File: src/rtl/insn_fetch_unit_pkg.sv
// ============================================================================
//  Module   : insn_fetch_unit_pkg
//  Brief    : Shared types and constants for the instruction-fetch stage.
//  Revision : 1.0
// ============================================================================
`default_nettype none

package insn_fetch_unit_pkg;

   localparam int c_INSN_ADDR_WIDTH = 32;
   localparam int c_INSN_WIDTH      = 32;
   localparam int c_DEFAULT_PC_STEP = 4;

   typedef logic [c_INSN_ADDR_WIDTH-1:0] insn_addr_t;
   typedef logic [c_INSN_WIDTH-1:0]      insn_t;

   typedef enum logic [1:0] {
      FETCH_RESET = 2'd0,
      FETCH       = 2'd1,
      HOLD        = 2'd2,
      DROP        = 2'd3
   } fetch_state_t;

   // Redirect targets are word aligned; the low two address bits are ignored.
   function automatic insn_addr_t align_target(input insn_addr_t t);
      return t & ~insn_addr_t'(2'b11);
   endfunction

endpackage

`default_nettype wire

File: src/rtl/insn_fetch_unit_if.sv
// ============================================================================
//  Module   : insn_fetch_unit_if
//  Brief    : Instruction-memory req/ack bus between the fetch stage and imem.
//  Revision : 1.0
// ============================================================================
`default_nettype none

interface insn_fetch_unit_if;
   import insn_fetch_unit_pkg::*;

   logic       imemReq;
   insn_addr_t imemAddr;
   logic       imemAck;
   insn_t      imemData;

   modport master (
      output imemReq,
      output imemAddr,
      input  imemAck,
      input  imemData
   );

   modport slave (
      input  imemReq,
      input  imemAddr,
      output imemAck,
      output imemData
   );

endinterface

`default_nettype wire

File: src/rtl/insn_fetch_unit_hold_buf.sv
// ============================================================================
//  Module   : fetch_hold_buf
//  Brief    : One-entry {pc, insn} holding register with load and clear.
//  Revision : 1.0
// ============================================================================
`default_nettype none

module fetch_hold_buf
   import insn_fetch_unit_pkg::*;
(
   input  wire logic       clk,
   input  wire logic       rst,
   input  wire logic       i_load,
   input  wire logic       i_clear,
   input  wire insn_addr_t i_pc,
   input  wire insn_t      i_insn,
   output insn_addr_t      o_pc,
   output insn_t           o_insn
);

   insn_addr_t r_pc;
   insn_t      r_insn;

   always_ff @(posedge clk) begin
      if (rst || i_clear) begin
         r_pc   <= '0;
         r_insn <= '0;
      end else if (i_load) begin
         r_pc   <= i_pc;
         r_insn <= i_insn;
      end
   end

   assign o_pc   = r_pc;
   assign o_insn = r_insn;

endmodule

`default_nettype wire

File: src/rtl/insn_fetch_unit.sv
// ============================================================================
//  Module   : insn_fetch_unit
//  Brief    : IF stage: owns the PC, fetches over req/ack, honours stall/flush.
//  Revision : 1.0
// ============================================================================
`default_nettype none

module insn_fetch_unit
   import insn_fetch_unit_pkg::*;
#(
   parameter insn_addr_t RESET_PC = '0,
   parameter insn_addr_t PC_STEP  = insn_addr_t'(c_DEFAULT_PC_STEP)
)(
   input  wire logic              clk,
   input  wire logic              rst,
   input  wire logic              dHazard,
   input  wire logic              cHazard,
   input  wire insn_addr_t        brTarget,
   insn_fetch_unit_if.master      imem,
   output insn_addr_t             PCAddrOut,
   output insn_t                  InsnOut
);

   fetch_state_t r_state, w_state_nxt;
   insn_addr_t   r_pc, w_pc_nxt;
   insn_addr_t   r_drop_addr, w_drop_addr_nxt;

   logic         w_hold_load, w_hold_clear;
   insn_addr_t   w_hold_pc;
   insn_t        w_hold_insn;
   insn_addr_t   w_target;

   logic         w_req;
   insn_addr_t   w_addr;
   insn_addr_t   w_pc_out;
   insn_t        w_insn_out;

   assign w_target = align_target(brTarget);

   fetch_hold_buf u_hold (
      .clk     (clk),
      .rst     (rst),
      .i_load  (w_hold_load),
      .i_clear (w_hold_clear),
      .i_pc    (r_pc),
      .i_insn  (imem.imemData),
      .o_pc    (w_hold_pc),
      .o_insn  (w_hold_insn)
   );

   always_ff @(posedge clk) begin
      if (rst) begin
         r_state     <= FETCH_RESET;
         r_pc        <= RESET_PC;
         r_drop_addr <= '0;
      end else begin
         r_state     <= w_state_nxt;
         r_pc        <= w_pc_nxt;
         r_drop_addr <= w_drop_addr_nxt;
      end
   end

   always_comb begin
      w_state_nxt     = r_state;
      w_pc_nxt        = r_pc;
      w_drop_addr_nxt = r_drop_addr;
      w_hold_load     = 1'b0;
      w_hold_clear    = 1'b0;
      w_req           = 1'b0;
      w_addr          = r_pc;
      w_pc_out        = '0;
      w_insn_out      = '0;

      case (r_state)
         FETCH_RESET: begin
            w_state_nxt = FETCH;
         end
         FETCH: begin
            w_req = 1'b1;
            if (imem.imemAck) begin
               w_pc_out   = r_pc;
               w_insn_out = imem.imemData;
            end
            if (cHazard) begin
               w_pc_nxt = w_target;
               // An unacked request cannot be withdrawn; finish it in DROP.
               if (!imem.imemAck) begin
                  w_state_nxt     = DROP;
                  w_drop_addr_nxt = r_pc;
               end
            end else if (imem.imemAck) begin
               if (dHazard) begin
                  w_hold_load = 1'b1;
                  w_state_nxt = HOLD;
               end else begin
                  w_pc_nxt = r_pc + PC_STEP;
               end
            end
         end
         HOLD: begin
            w_pc_out   = w_hold_pc;
            w_insn_out = w_hold_insn;
            if (cHazard) begin
               w_hold_clear = 1'b1;
               w_pc_nxt     = w_target;
               w_state_nxt  = FETCH;
            end else if (!dHazard) begin
               w_hold_clear = 1'b1;
               w_pc_nxt     = r_pc + PC_STEP;
               w_state_nxt  = FETCH;
            end
         end
         DROP: begin
            w_req  = 1'b1;
            w_addr = r_drop_addr;
            if (cHazard) begin
               w_pc_nxt = w_target;
            end
            if (imem.imemAck) begin
               w_state_nxt = FETCH;
            end
         end
         default: begin
            w_state_nxt = FETCH_RESET;
         end
      endcase

      // Reset forces a bubble and no request regardless of the current state.
      if (rst) begin
         w_req      = 1'b0;
         w_pc_out   = '0;
         w_insn_out = '0;
      end
   end

   assign imem.imemReq  = w_req;
   assign imem.imemAddr = w_addr;
   assign PCAddrOut     = w_pc_out;
   assign InsnOut       = w_insn_out;

endmodule

`default_nettype wire

File: src/flat_wrapper.sv
// flat-port wrapper written by rule: the top's interface ports become plain ports
module insn_fetch_unit_flat import insn_fetch_unit_pkg::*;
#(
   parameter insn_addr_t RESET_PC = '0,
   parameter insn_addr_t PC_STEP  = insn_addr_t'(c_DEFAULT_PC_STEP)
)
  (clk, rst, dHazard, cHazard, brTarget, PCAddrOut, InsnOut, imem_imemReq, imem_imemAddr, imem_imemAck, imem_imemData);
  insn_fetch_unit_if imem_i ();
  input  wire logic clk;
  input  wire logic rst;
  input  wire logic dHazard;
  input  wire logic cHazard;
  input  wire insn_addr_t brTarget;
  output insn_addr_t PCAddrOut;
  output insn_t InsnOut;
  output wire logic [$bits(imem_i.imemReq)-1:0] imem_imemReq;
  output wire logic [$bits(imem_i.imemAddr)-1:0] imem_imemAddr;
  input wire logic [$bits(imem_i.imemAck)-1:0] imem_imemAck;
  input wire logic [$bits(imem_i.imemData)-1:0] imem_imemData;
  assign imem_imemReq = imem_i.imemReq;
  assign imem_imemAddr = imem_i.imemAddr;
  assign imem_i.imemAck = imem_imemAck;
  assign imem_i.imemData = imem_imemData;
  insn_fetch_unit #(.RESET_PC(RESET_PC), .PC_STEP(PC_STEP)) u_core (.clk(clk), .rst(rst), .dHazard(dHazard), .cHazard(cHazard), .brTarget(brTarget), .imem(imem_i), .PCAddrOut(PCAddrOut), .InsnOut(InsnOut));
endmodule
File: config.mk
export PLATFORM = asap7
export DESIGN_NAME = insn_fetch_unit_flat
export DESIGN_NICKNAME = d
export VERILOG_FILES = /design/src/rtl/insn_fetch_unit_pkg.sv /design/src/rtl/insn_fetch_unit_if.sv /design/src/rtl/insn_fetch_unit_hold_buf.sv /design/src/rtl/insn_fetch_unit.sv /design/src/flat_wrapper.sv
export SDC_FILE = /design/constraint.sdc
export NUM_CORES = 1
export LEC_CHECK = 0
export BUFFER_PORTS_ARGS = -buffer_cell BUFx2_ASAP7_75t_R
export CAP_MARGIN = 15
export CORE_MARGIN = 1.2
export CORE_UTILIZATION = 57
export CORNER = WC
export CTS_CLUSTER_DIAMETER = 10
export DETAILED_ROUTE_END_ITERATION = 8
export PLACE_DENSITY_LB_ADDON = 0.2
export SLEW_MARGIN = 10
export SYNTH_ARGS = -nofsm -noshare
export SYNTH_HDL_FRONTEND = slang
export SYNTH_SLANG_ARGS = --single-unit
File: constraint.sdc
# times in ps, capacitances in fF
create_clock -name clk -period 535 [get_ports clk]
set_input_delay 107 -clock clk [delete_from_list [all_inputs] [get_ports clk]]
set_output_delay 107 -clock clk [all_outputs]
set_load 2 [all_outputs]
# == Word-level counts from Yosys, hierarchy flattened ==
# Cells that the tools add are included.
# totals
reg_bits,130
inputBits,69
out_inout_bits,97
elab_cells,53
# op_classes
n_addsub,1
eq_ne,9
mux,30
bitwise_logic,1
n_reduce_logical,7
# op_table
cell,count
32-bit 2-to-1 mux,10
32-bit one-hot mux with 2 select lines,2
32-bit one-hot mux with 3 select lines,1
"32-bit by 3-bit adder with 32-bit output, second input constant",1
2-bit 2-to-1 mux,7
"3-bit inequality test, second input constant",4
1-bit 2-to-1 mux,9
2-bit one-hot mux with 4 select lines,1
3-bit AND reduction,2
5-bit AND reduction,1
"2-bit == test, second input constant",2
"2-bit inequality test, second input constant",2
3-bit nonzero test,1
"2-bit by 1-bit == test with 1-bit output, second input constant",1
2-bit logical NOT,1
2-bit OR reduction,1
1-bit logical OR,1
1-bit NOT,1

# == Longest topological paths before layout ==
# Gate-level depths: netlist of run 1.
# logic_depth
ltp_word,5
ltp_mapped,10
mapped_depth_nobuf,5

# == Cells and area by module ==
# From an unflattened synthesis of run 1, not the netlist that was laid out.
# hier_totals
cells_unflattened,1000
area_unflattened_um2,116.217
# by_module_without_submodules
module,n_inst,cells_each,area_per_inst_um2,seq_area_each_um2
insn_fetch_unit,1,659,73.556,18.079
fetch_hold_buf,1,341,42.661,18.662

# == Least setup slack after synthesis of run 1 ==
# Ideal clock, no wire load.
# synth_path
kind,register to register
from,register u_core.r_pc[5]
to,register u_core.r_pc[22]
setup_time_ps,7.9
t_arrival_ps,478.6
required_time_ps,527.1
slack_ps,48.5
path_stages_with_launch,9
n_path_buf,3
period_less_slack_ps,486.5
cell_sequence,DFFHQNx1 -> OR5x1 -> BUFx6f -> OR3x1 -> BUFx6f -> OR4x1 -> OR3x1 -> OA211x2 -> BUFx6f
# synth_between
elab_chain_len,5
elab_cells_between_ends,6
cone_classes,1 x add/sub; 5 x mux
# synth_rtl
item,line,source
start: declaration,insn_fetch_unit.sv:25,"insn_addr_t r_pc, w_pc_nxt;"
start signal: assignment,insn_fetch_unit.sv:58,r_pc <= w_pc_nxt;
32-bit by 3-bit adder with 32-bit output *,"insn_fetch_unit.sv:96, insn_fetch_unit.sv:109",
32-bit 2-to-1 mux *,"insn_fetch_unit.sv:92, insn_fetch_unit.sv:107",
32-bit 2-to-1 mux,insn_fetch_unit.sv:91,end else if (imem.imemAck) begin
32-bit 2-to-1 mux,insn_fetch_unit.sv:84,if (cHazard) begin
32-bit one-hot mux with 3 select lines *,insn_fetch_unit.sv:74,case (r_state)
# Every way passes the cells marked *; elsewhere a longest branch is shown, timed or not. The select of a mux whose other input is x is not followed.
# A chain may end at the register's enable or synchronous reset.

# == Worst setup path after layout of run 1 ==
# layout_path
from,register u_core.r_state[1]
to,output InsnOut[3]
# layout_between
elab_chain_len,3
elab_cells_between_ends,4
cone_classes,2 x eq/ne; 2 x mux
# layout_rtl
item,line,source
start: declaration,insn_fetch_unit.sv:24,"fetch_state_t r_state, w_state_nxt;"
start signal: assignment,insn_fetch_unit.sv:57,r_state <= w_state_nxt;
2-bit == test or 2-bit by 1-bit == test with 1-bit output (tied branches),insn_fetch_unit.sv:74,
32-bit one-hot mux with 2 select lines *,insn_fetch_unit.sv:74,
32-bit 2-to-1 mux *,insn_fetch_unit.sv:129,if (rst) begin
end: declaration,flat_wrapper.sv:15,output insn_t InsnOut;
# Every way passes the cells marked *; elsewhere a longest branch is shown, timed or not.

==> results of run 1 <==
worst min-delay path: stages:
cell	delay (ps)
BUFx2	25
AOI21x1	17
AOI221x1	19
layer usage:
layer	vias to the layer above	routed length (um)	global-route usage, %
M7	-	0	0
M6	0	0	0
M5	0	143	4.69
M4	125	224	3.02
M3	537	1160	20.5
M2	4571	962	24.9
M1	3333	-	-
flip-flops by register name (all words and copies together), names as in the netlist:
name	count
u_core.r_drop_addr	30
u_core.r_pc	30
u_core.u_hold.o_insn	32
u_core.r_state	2
u_core.u_hold.o_pc	30
how the worst min path moves through the flow:
stage	end	depth (start not counted)
6_report	u_core.r_pc[7]	3
5_1_grt	u_core.r_pc[7]	3
4_1_cts	u_core.r_pc[7]	3
3_5_place_dp	u_core.r_pc[7]	2
3_3_place_gp	u_core.r_pc[26]	2
2_1_floorplan	u_core.r_pc[7]	1
timing repair:
item | 4_1_cts | 5_1_grt
gates resized for setup | 106 | 1
setup endpoints to repair | 92 | 92
setup buffers | 10 | 0
cloned | 9 | 0
pin swaps | 3 | 0
endpoints found under the hold margin | 0 | 0
synth_stat cells (all sizes together):
master	instances	area [um^2]
DFFHQN	124	36.2
AND2	67	5.86
OR5	3	0.350
AND4	3	0.306
OR3	25	2.19
INV	70	3.08
NOR2	9	0.787
AO32	3	0.350
OA21	60	6.12
BUF	183	13.8
AO21	30	2.62
AOI221	3	0.612
AO31	1	0.233
AO22	1	0.131
AND3	9	0.787
TIELO	1	0.0437
AO221	1	0.146
AND5	1	0.117
OR2	10	0.875
AOI211	4	0.700
OA211	102	11.9
OAI21	9	1.05
OAI22	63	9.19
AOI21	13	1.52
OR4	21	2.14
NAND2	147	12.9
cells by family after synthesis:
| group | after synthesis | share of synthesized area, % |
|---|---|---|
| other cells | 1 | 0.0384 |
| simple gates | 295 | 23.1 |
| flops | 124 | 31.8 |
| buf+inv | 253 | 14.8 |
| compound gates | 290 | 30.4 |
metrics by stage:
step           utilization, %  hold slack [ps]  TNS (ps)
2_1_floorplan               -              109         0
3_3_place_gp             61.6              122         0
3_5_place_dp             61.6              122         0
4_1_cts                  67.4             26.7     -2235
5_1_grt                  67.4             23.6     -3962
6_report                 67.4             28.7     -2327
final cells by class:
class                   count  area share [%]
repair buffers            222            16.5
clock buffers              25            3.82
well taps                 102            2.28
tie cells                   4           0.134
clock inverters             7           0.414
inverters                  70            2.39
multi-input cells         585            46.7
flip-flops and latches    124            27.7
power by group:
part	switching (W)	leakage [nW]	internal, W	total [W]
Clock	0.0000907	110	0.000155	0.000246
Sequential	0.0000103	324	0.000231	0.000242
Combinational	0.0000540	1520	0.0000523	0.000108
==> results.sh, run 1 <==
export IMPL_grt_pass1_vias=7858
export IMPL_setup_worst_path_start="u_core.r_state[1]"
export IMPL_synth_avg_cell_area_um2=0.118
export IMPL_placed_cells=1088
export IMPL_r2r_end="u_core.r_pc[8]"
export IMPL_hold_path_class="in2reg"
export IMPL_fp_dieH_um=16.5
export IMPL_reg2reg_from="u_core.r_state[1]"
export IMPL_fillCellCount=1021
export IMPL_vias=8566
export IMPL_cts_hold_fix_buffers=0
export IMPL_ios=166
export IMPL_dpl_cell_area_um2=119
export IMPL_p_leak_nw=1950
export IMPL_rows=51
export IMPL_start_util_pct=58.9
export IMPL_cp_depth=7
export IMPL_outcome="finished, violations left"
export IMPL_finalCriticalPeriod_ps=568
export IMPL_clockBufferDepth=2
export IMPL_final_cell_mix="151 x BUFx2, 147 x NAND2x1, 124 x DFFHQNx1"
export IMPL_grt_max_degree=54
export IMPL_preCtsSetupSlack_ps=23.4
export IMPL_coreArea_um2=193
export IMPL_nets=1093
export IMPL_synth_seq_area_share_pct=31.8
export IMPL_max_vdd_ir_drop_uv=2280
export IMPL_dr_first_iter_drc_count=168
export IMPL_routed_wirelength_um=2490
export IMPL_synthCells=963
export IMPL_synth_cell_type_count=29
export IMPL_setup_viol=92
export IMPL_start_kind="flop"
export IMPL_overflow=0
export IMPL_final_common_cell="BUFx2"
export IMPL_cts_tree="done"
export IMPL_cts_sinks=124
export IMPL_clock_latency_ps=123
export IMPL_fin_crit_sh_pct=106
export IMPL_multiInputGateArea_um2=60.9
export IMPL_crit_path_max_fanout=9
export IMPL_worst_slew_pin_slew_ps=161
export IMPL_crit_path_end="InsnOut[3]"
export IMPL_drive_above_1_share_pct=48.0
export IMPL_syn2layout_area_growth_pct=14.5
export IMPL_violations="setup timing"
export IMPL_skew_ps=7.40
export IMPL_critPathBufInv=4
export IMPL_r2r_slack_ps=27
export IMPL_netlist_area_um2=114
export IMPL_critPathArrivalTime_ps=461
export IMPL_dr_pass1_iters=4
export IMPL_fmax_ghz=1.76
export IMPL_n_antenna_cell=0
export IMPL_clk_pin_slew_ps=21
export IMPL_critPathCaptureType="output pin"
export IMPL_slowest_delay_ps=87
export IMPL_cp_required_ps=428
export IMPL_dpl_hpwl_um=1720
export IMPL_via_per_inst=7.52
export IMPL_hold_start="brTarget[7]"
export IMPL_cts_root_buf="BUFx4"
export IMPL_cp_slowest_cell="DFFHQNx1"
export IMPL_powerDensity_nw_per_um2=4570
export IMPL_reg2reg_depth=9
export IMPL_regArea_um2=36.2
export IMPL_grt_pass1_wl_um=3940
export IMPL_ant_nets=0
export IMPL_synth_seq_cells=124
export IMPL_fin_cells=1139
export IMPL_io_buffer_count=159
export IMPL_rsz0062_at_grt="yes"
export IMPL_cp_top_family="buffers and inverters"
export IMPL_gp_congestion=0.560
export IMPL_stdcell_area_um2=130
export IMPL_path_cells="INVx2 -> OR3x2 -> BUFx12f -> BUFx6f -> OAI22x1 -> AND2x2 -> BUFx2"
export IMPL_relSlewSlack_pct=49.7
export IMPL_h_tree_depth=4
export IMPL_drv_cap=0
export IMPL_grt_use_total_pct=10.8
export IMPL_finalHoldViolCount=0
export IMPL_crit_type="reg2out"
export IMPL_slew_violations=0
export IMPL_fin_total_pwr_w=0.000596
export IMPL_drc=0
export IMPL_ys_warn_count=1
export IMPL_wire_per_inst_um=2.19
export IMPL_chipWidth_um=16.5
export IMPL_numCtsBuffers=17
export IMPL_die_area_um2=273
export IMPL_setup_slack_ps=-33.4
(Power assumes the default switching activity.)
==> inputs of run 2 (changes only) <==
RECOVER_POWER = 50   (was default)
==> results.sh, run 2 (same netlist as run 1, synthesis figures left out) <==
export IMPL_skew_ps=7.39
export IMPL_chipWidth_um=16.5
export IMPL_p_leak_nw=1950
export IMPL_overflow=0
export IMPL_fp_dieH_um=16.5
export IMPL_cp_required_ps=428
export IMPL_r2r_end="u_core.r_pc[8]"
export IMPL_numCtsBuffers=17
export IMPL_setup_worst_path_start="u_core.r_state[1]"
export IMPL_cts_sinks=124
export IMPL_rows=51
export IMPL_critPathArrivalTime_ps=462
export IMPL_crit_path_max_fanout=9
export IMPL_worst_slew_pin_slew_ps=259
export IMPL_hold_path_class="in2reg"
export IMPL_clk_pin_slew_ps=21
export IMPL_powerDensity_nw_per_um2=4570
export IMPL_wire_per_inst_um=2.19
export IMPL_fin_cells=1139
export IMPL_die_area_um2=273
export IMPL_ant_nets=0
export IMPL_via_per_inst=7.53
export IMPL_setup_slack_ps=-33.8
export IMPL_grt_use_total_pct=10.8
export IMPL_syn2layout_area_growth_pct=14.4
export IMPL_critPathBufInv=4
export IMPL_placed_cells=1088
export IMPL_crit_type="reg2out"
export IMPL_rsz0062_at_grt="yes"
export IMPL_grt_pass1_vias=7858
export IMPL_largest_reg_flops=32
export IMPL_slew_violations=0
export IMPL_outcome="finished, violations left"
export IMPL_hold_ws_ps=28.8
export IMPL_slowest_delay_ps=87
export IMPL_drv_cap=0
export IMPL_coreArea_um2=193
export IMPL_fin_crit_sh_pct=106
export IMPL_routed_wirelength_um=2490
export IMPL_setup_viol=92
export IMPL_start_kind="flop"
export IMPL_ios=166
export IMPL_relSlewSlack_pct=18.9
export IMPL_cts_root_buf="BUFx4"
export IMPL_path_cells="INVx2 -> OR3x2 -> BUFx12f -> BUFx6f -> OAI22x1 -> AND2x2 -> BUFx2"
export IMPL_cp_slowest_cell="DFFHQNx1"
export IMPL_critPathCaptureType="output pin"
export IMPL_cts_tree="done"
export IMPL_reg2reg_depth=9
export IMPL_dpl_cell_area_um2=119
export IMPL_grt_max_degree=54
export IMPL_cts_hold_fix_buffers=0
export IMPL_final_cell_mix="154 x BUFx2, 147 x NAND2x1, 124 x DFFHQNx1"
export IMPL_stdcell_area_um2=130
export IMPL_violations="setup timing"
export IMPL_cp_depth=7
export IMPL_dr_pass1_iters=4
export IMPL_drive_above_1_share_pct=48.0
export IMPL_cp_top_family="buffers and inverters"
export IMPL_n_antenna_cell=0
export IMPL_finalCriticalPeriod_ps=569
export IMPL_r2r_slack_ps=29
export IMPL_nets=1093
export IMPL_max_vdd_ir_drop_uv=2280
export IMPL_clock_latency_ps=123
export IMPL_reg2reg_from="u_core.r_state[1]"
export IMPL_finalHoldViolCount=0
export IMPL_vias=8573
export IMPL_grt_pass1_wl_um=3940
export IMPL_final_common_cell="BUFx2"
export IMPL_io_buffer_count=159
export IMPL_fmax_ghz=1.76
export IMPL_fin_total_pwr_w=0.000596
export IMPL_drc=0
export IMPL_h_tree_depth=4
export IMPL_gp_congestion=0.560
export IMPL_setup_tns_ps=-2344
export IMPL_start_util_pct=58.9
export IMPL_crit_path_end="InsnOut[3]"
export IMPL_dpl_hpwl_um=1720
export IMPL_clockBufferDepth=2
export IMPL_dr_first_iter_drc_count=157
run 2: cell count changes in the layout (fill, tap and decap cells not counted):
cell    change
BUFx6f      -1
BUFx5       -1
BUFx2       +3
BUFx3       -1
run 2: tightest hold or removal path, cell delays in order:
cell and delay, ps:
BUFx2 26, AOI21x1 17, AOI221x1 19
run 2: cell type report:
class	instances	area [um^2]
tie	4	0.175
clock buffer	25	4.99
timing repair buffer	222	21.4
inverter	70	3.12
tap	102	2.97
sequential	124	36.2
fill	1025	63.1
multi-input combinational	585	60.9
clock inverter	7	0.539
run 2: report_power, final:
group          internal (W)  total, W  leakage, nW  switching [W]
combinational     0.0000526  0.000108         1510      0.0000540
sequential         0.000231  0.000242          324      0.0000103
clock              0.000155  0.000246          110      0.0000909
total              0.000439  0.000596         1950       0.000155
run 2: per-layer routing:
layer / wire length [um] / global-route usage (%)
M7: 0 / 0
M6: 0 / 0
M5: 143 / 4.69
M4: 234 / 3.02
M3: 1160 / 20.5
M2: 955 / 24.9
run 2: how the worst min path moves through the flow:
stage	from	depth (start not counted)	slack [ps]	to
3_5_place_dp	u_core.r_pc[7]	2	122	u_core.r_pc[7]
4_1_cts	brTarget[7]	3	27	u_core.r_pc[7]
2_1_floorplan	u_core.r_pc[7]	1	109	u_core.r_pc[7]
3_3_place_gp	u_core.r_pc[26]	2	122	u_core.r_pc[26]
6_report	brTarget[7]	3	29	u_core.r_pc[7]
5_1_grt	brTarget[7]	3	24	u_core.r_pc[7]
run 2: what timing repair did:
action	4_1_cts	5_1_grt
gates resized for setup	106	1
setup endpoints to repair	92	92
pin swaps	3	0
setup buffers	10	0
gates cloned	9	0
run 2: metrics by stage:
step / util [%] / setup WS (ps)
5_1_grt: 67.4 / -52.6
2_1_floorplan: - / 48.5
4_1_cts: 67.4 / -32.3
3_5_place_dp: 61.6 / 23.4
6_report: 67.4 / -33.8
3_3_place_gp: 61.6 / 24.9
==> inputs of run 3 (changes only) <==
SYNTH_HIERARCHICAL = 1   (was default)
SYNTH_MINIMUM_KEEP_SIZE = 0   (was default)
clock period = 610 ps   (was 535 ps; I/O delays follow)
==> results.sh, run 3 <==
export IMPL_outcome="finished, violations left"
export IMPL_violations="slew limit"
export IMPL_synthFlopType="DFFHQNx1"
export IMPL_dpl_hpwl_um=1630
export IMPL_clockBufferDepth=2
export IMPL_top_usage_layer="M2"
export IMPL_cts_root_buf="BUFx4"
export IMPL_grt_use_m4_pct=2.92
export IMPL_whs_path_depth=3
export IMPL_numCtsBuffers=17
export IMPL_synthTopCellsByArea="DFFHQNx1 32%, BUFx2 11%, OA21x2 9.0%"
export IMPL_finalCriticalPeriod_ps=586
export IMPL_final_util_pct=61.9
export IMPL_die_area_um2=278
export IMPL_fp_dieH_um=16.7
export IMPL_n_antenna_cell=0
export IMPL_cts_sinks=126
export IMPL_critPathArrivalTime_ps=464
export IMPL_gp_congestion=0.555
export IMPL_skew_ps=7.87
export IMPL_fmax_ghz=1.71
export IMPL_synth_top_cells_by_count="171 x BUFx2, 126 x DFFHQNx1, 104 x INVx1"
export IMPL_final_cell_mix="176 x BUFx2, 125 x DFFHQNx1, 103 x OA21x2"
export IMPL_vias=8516
export IMPL_synth_avg_cell_area_um2=0.116
export IMPL_grt_use_total_pct=10.4
export IMPL_m3_usage_pct=19.0
export IMPL_crit_path_max_fanout=64
export IMPL_start_util_pct=58.3
export IMPL_io_buffer_count=161
export IMPL_synth_seq_area_share_pct=31.6
export IMPL_nets=1088
export IMPL_routed_wirelength_um=2420
export IMPL_ys_warn_count=34
export IMPL_grt_pass1_vias=7598
export IMPL_synth_top_area_cell="DFFHQNx1"
export IMPL_worst_slew_pin_slew_ps=403
export IMPL_cts_tree="done"
export IMPL_synth_seq_cells=126
export IMPL_preCtsSetupSlack_ps=79.0
export IMPL_clock_latency_ps=123
export IMPL_fin_crit_sh_pct=96.0
export IMPL_slew_violations=61
export IMPL_start_kind="flop"
export IMPL_setup_viol=0
export IMPL_crit_type="reg2out"
export IMPL_async_flop_share_pct=0
export IMPL_r2r_end="u_core/u_hold/o_insn[24]"
export IMPL_drv_cap=0
export IMPL_ios=166
export IMPL_stdcell_area_um2=123
export IMPL_synth_most_common_cell="BUFx2"
export IMPL_dr_pass1_iters=4
export IMPL_cp_required_ps=488
export IMPL_syn2layout_area_growth_pct=6.23
export IMPL_coreArea_um2=199
export IMPL_drc=0
export IMPL_via_per_inst=7.50
export IMPL_r2r_slack_ps=86
export IMPL_wire_per_inst_um=2.13
export IMPL_rows=52
export IMPL_synth_top_area_share_pct=31.6
export IMPL_grt_pass1_wl_um=3830
export IMPL_ant_nets=0
export IMPL_powerDensity_nw_per_um2=4140
export IMPL_grt_max_degree=114
export IMPL_p_leak_nw=1730
export IMPL_h_tree_depth=4
export IMPL_drive_above_1_share_pct=43.8
export IMPL_final_common_cell="BUFx2"
export IMPL_relSlewSlack_pct=-25.8
export IMPL_rsz0062_at_grt="no"
export IMPL_hold_path_class="in2reg"
export IMPL_setup_slack_ps=24.3
export IMPL_max_vdd_ir_drop_uv=1520
export IMPL_reg2reg_depth=5
export IMPL_clk_pin_slew_ps=23
export IMPL_finalHoldViolCount=0
export IMPL_netlist_area_um2=116
export IMPL_whs_endpoint="u_core/r_pc[31]"
export IMPL_critPathCaptureType="output pin"
export IMPL_dpl_cell_area_um2=118
export IMPL_hold_start="brTarget[31]"
export IMPL_synth_cell_type_count=35
export IMPL_m2_usage_pct=26.2
export IMPL_reg2reg_from="u_core/r_state[0]"
export IMPL_dr_first_iter_drc_count=231
export IMPL_overflow=0
export IMPL_synthCells=1000
export IMPL_setup_tns_ps=0
export IMPL_chipWidth_um=16.7
[run 3: changes by cell type in the layout (fill, tap and decap cells not counted), sizes merged, moves of 5 or more]
cell,delta
BUF,-41
AOI221,+5
OAI22,-59
OA21,+43
AO21,-5
NAND2,-73
INV,+37
OA211,-56
AO32,+70
AND2,+5
NOR2,+68
[run 3: power breakdown]
group / switching [W] / internal (W) / leakage, nW / total, W
Combinational: 0.0000415 / 0.0000358 / 1290 / 0.0000786
Sequential: 0.00000804 / 0.000204 / 328 / 0.000213
Clock: 0.0000843 / 0.000135 / 113 / 0.000220
Total: 0.000134 / 0.000375 / 1730 / 0.000511
[run 3: critical path, cell delays in order, from the launching register on]
cell,delay (ps)
DFFHQNx2,107
INVx2,26
AND3x1,45
BUFx10,55
AO32x1,57
BUFx2,36
[run 3: metrics by stage]
step | instances | power, W | hold slack (ps)
2_1_floorplan | 1003 | 0.000284 | 93.2
3_3_place_gp | 1103 | 0.000297 | 101
3_5_place_dp | 1103 | 0.000297 | 102
4_1_cts | 1136 | 0.000512 | 27.6
5_1_grt | 1136 | 0.000524 | 24.3
6_report | 1136 | 0.000511 | 31.4
[run 3: area by class of cell]
class | instances | area, um^2
Tie cell | 4 | 0.175
Clock inverter | 10 | 0.846
Clock buffer | 22 | 4.77
Timing Repair Buffer | 184 | 14.0
Sequential cell | 126 | 36.8
Multi-Input combinational cell | 582 | 59.3
Tap cell | 104 | 3.03
Fill cell | 1152 | 75.9
Inverter | 104 | 4.61
[run 3: kinds of logic (layout without fill, tap and decap cells)]
family,count (synthesis),in the layout,share of synthesized area [%]
AND/OR/NAND/NOR,295,295,22.9
buffers and inverters,291,320,17.3
AO/OA/AOI/OAI,287,287,28.1
flip-flops,126,126,31.6
other,1,4,0.0376
[run 3: worst max path at each step]
stage / end / from / slack [ps]
finish: InsnOut[11] / u_core/r_state[1] / 24
floorplan: PCAddrOut[23] / rst / 91
global placement: u_core/r_pc[7] / cHazard / 79
detailed placement: u_core/r_pc[7] / cHazard / 79
global route: PCAddrOut[31] / u_core/r_state[1] / 0.5
CTS: PCAddrOut[19] / u_core/r_state[0] / 2
[run 3: repair_timing]
action                     4_1_cts  5_1_grt
gates resized for setup          4        5
hold endpoints to repair         0        0
setup buffers                    1        0
hold buffers                     0        0
setup endpoints to repair       94       64
pin swaps                        0        0
[run 3: routing by layer]
layer  wire, um  share of wire, %
M3         1110                46
M2          999                41
M4          236               9.7
M6            0                 0
M5           82               3.4
M7            0                 0
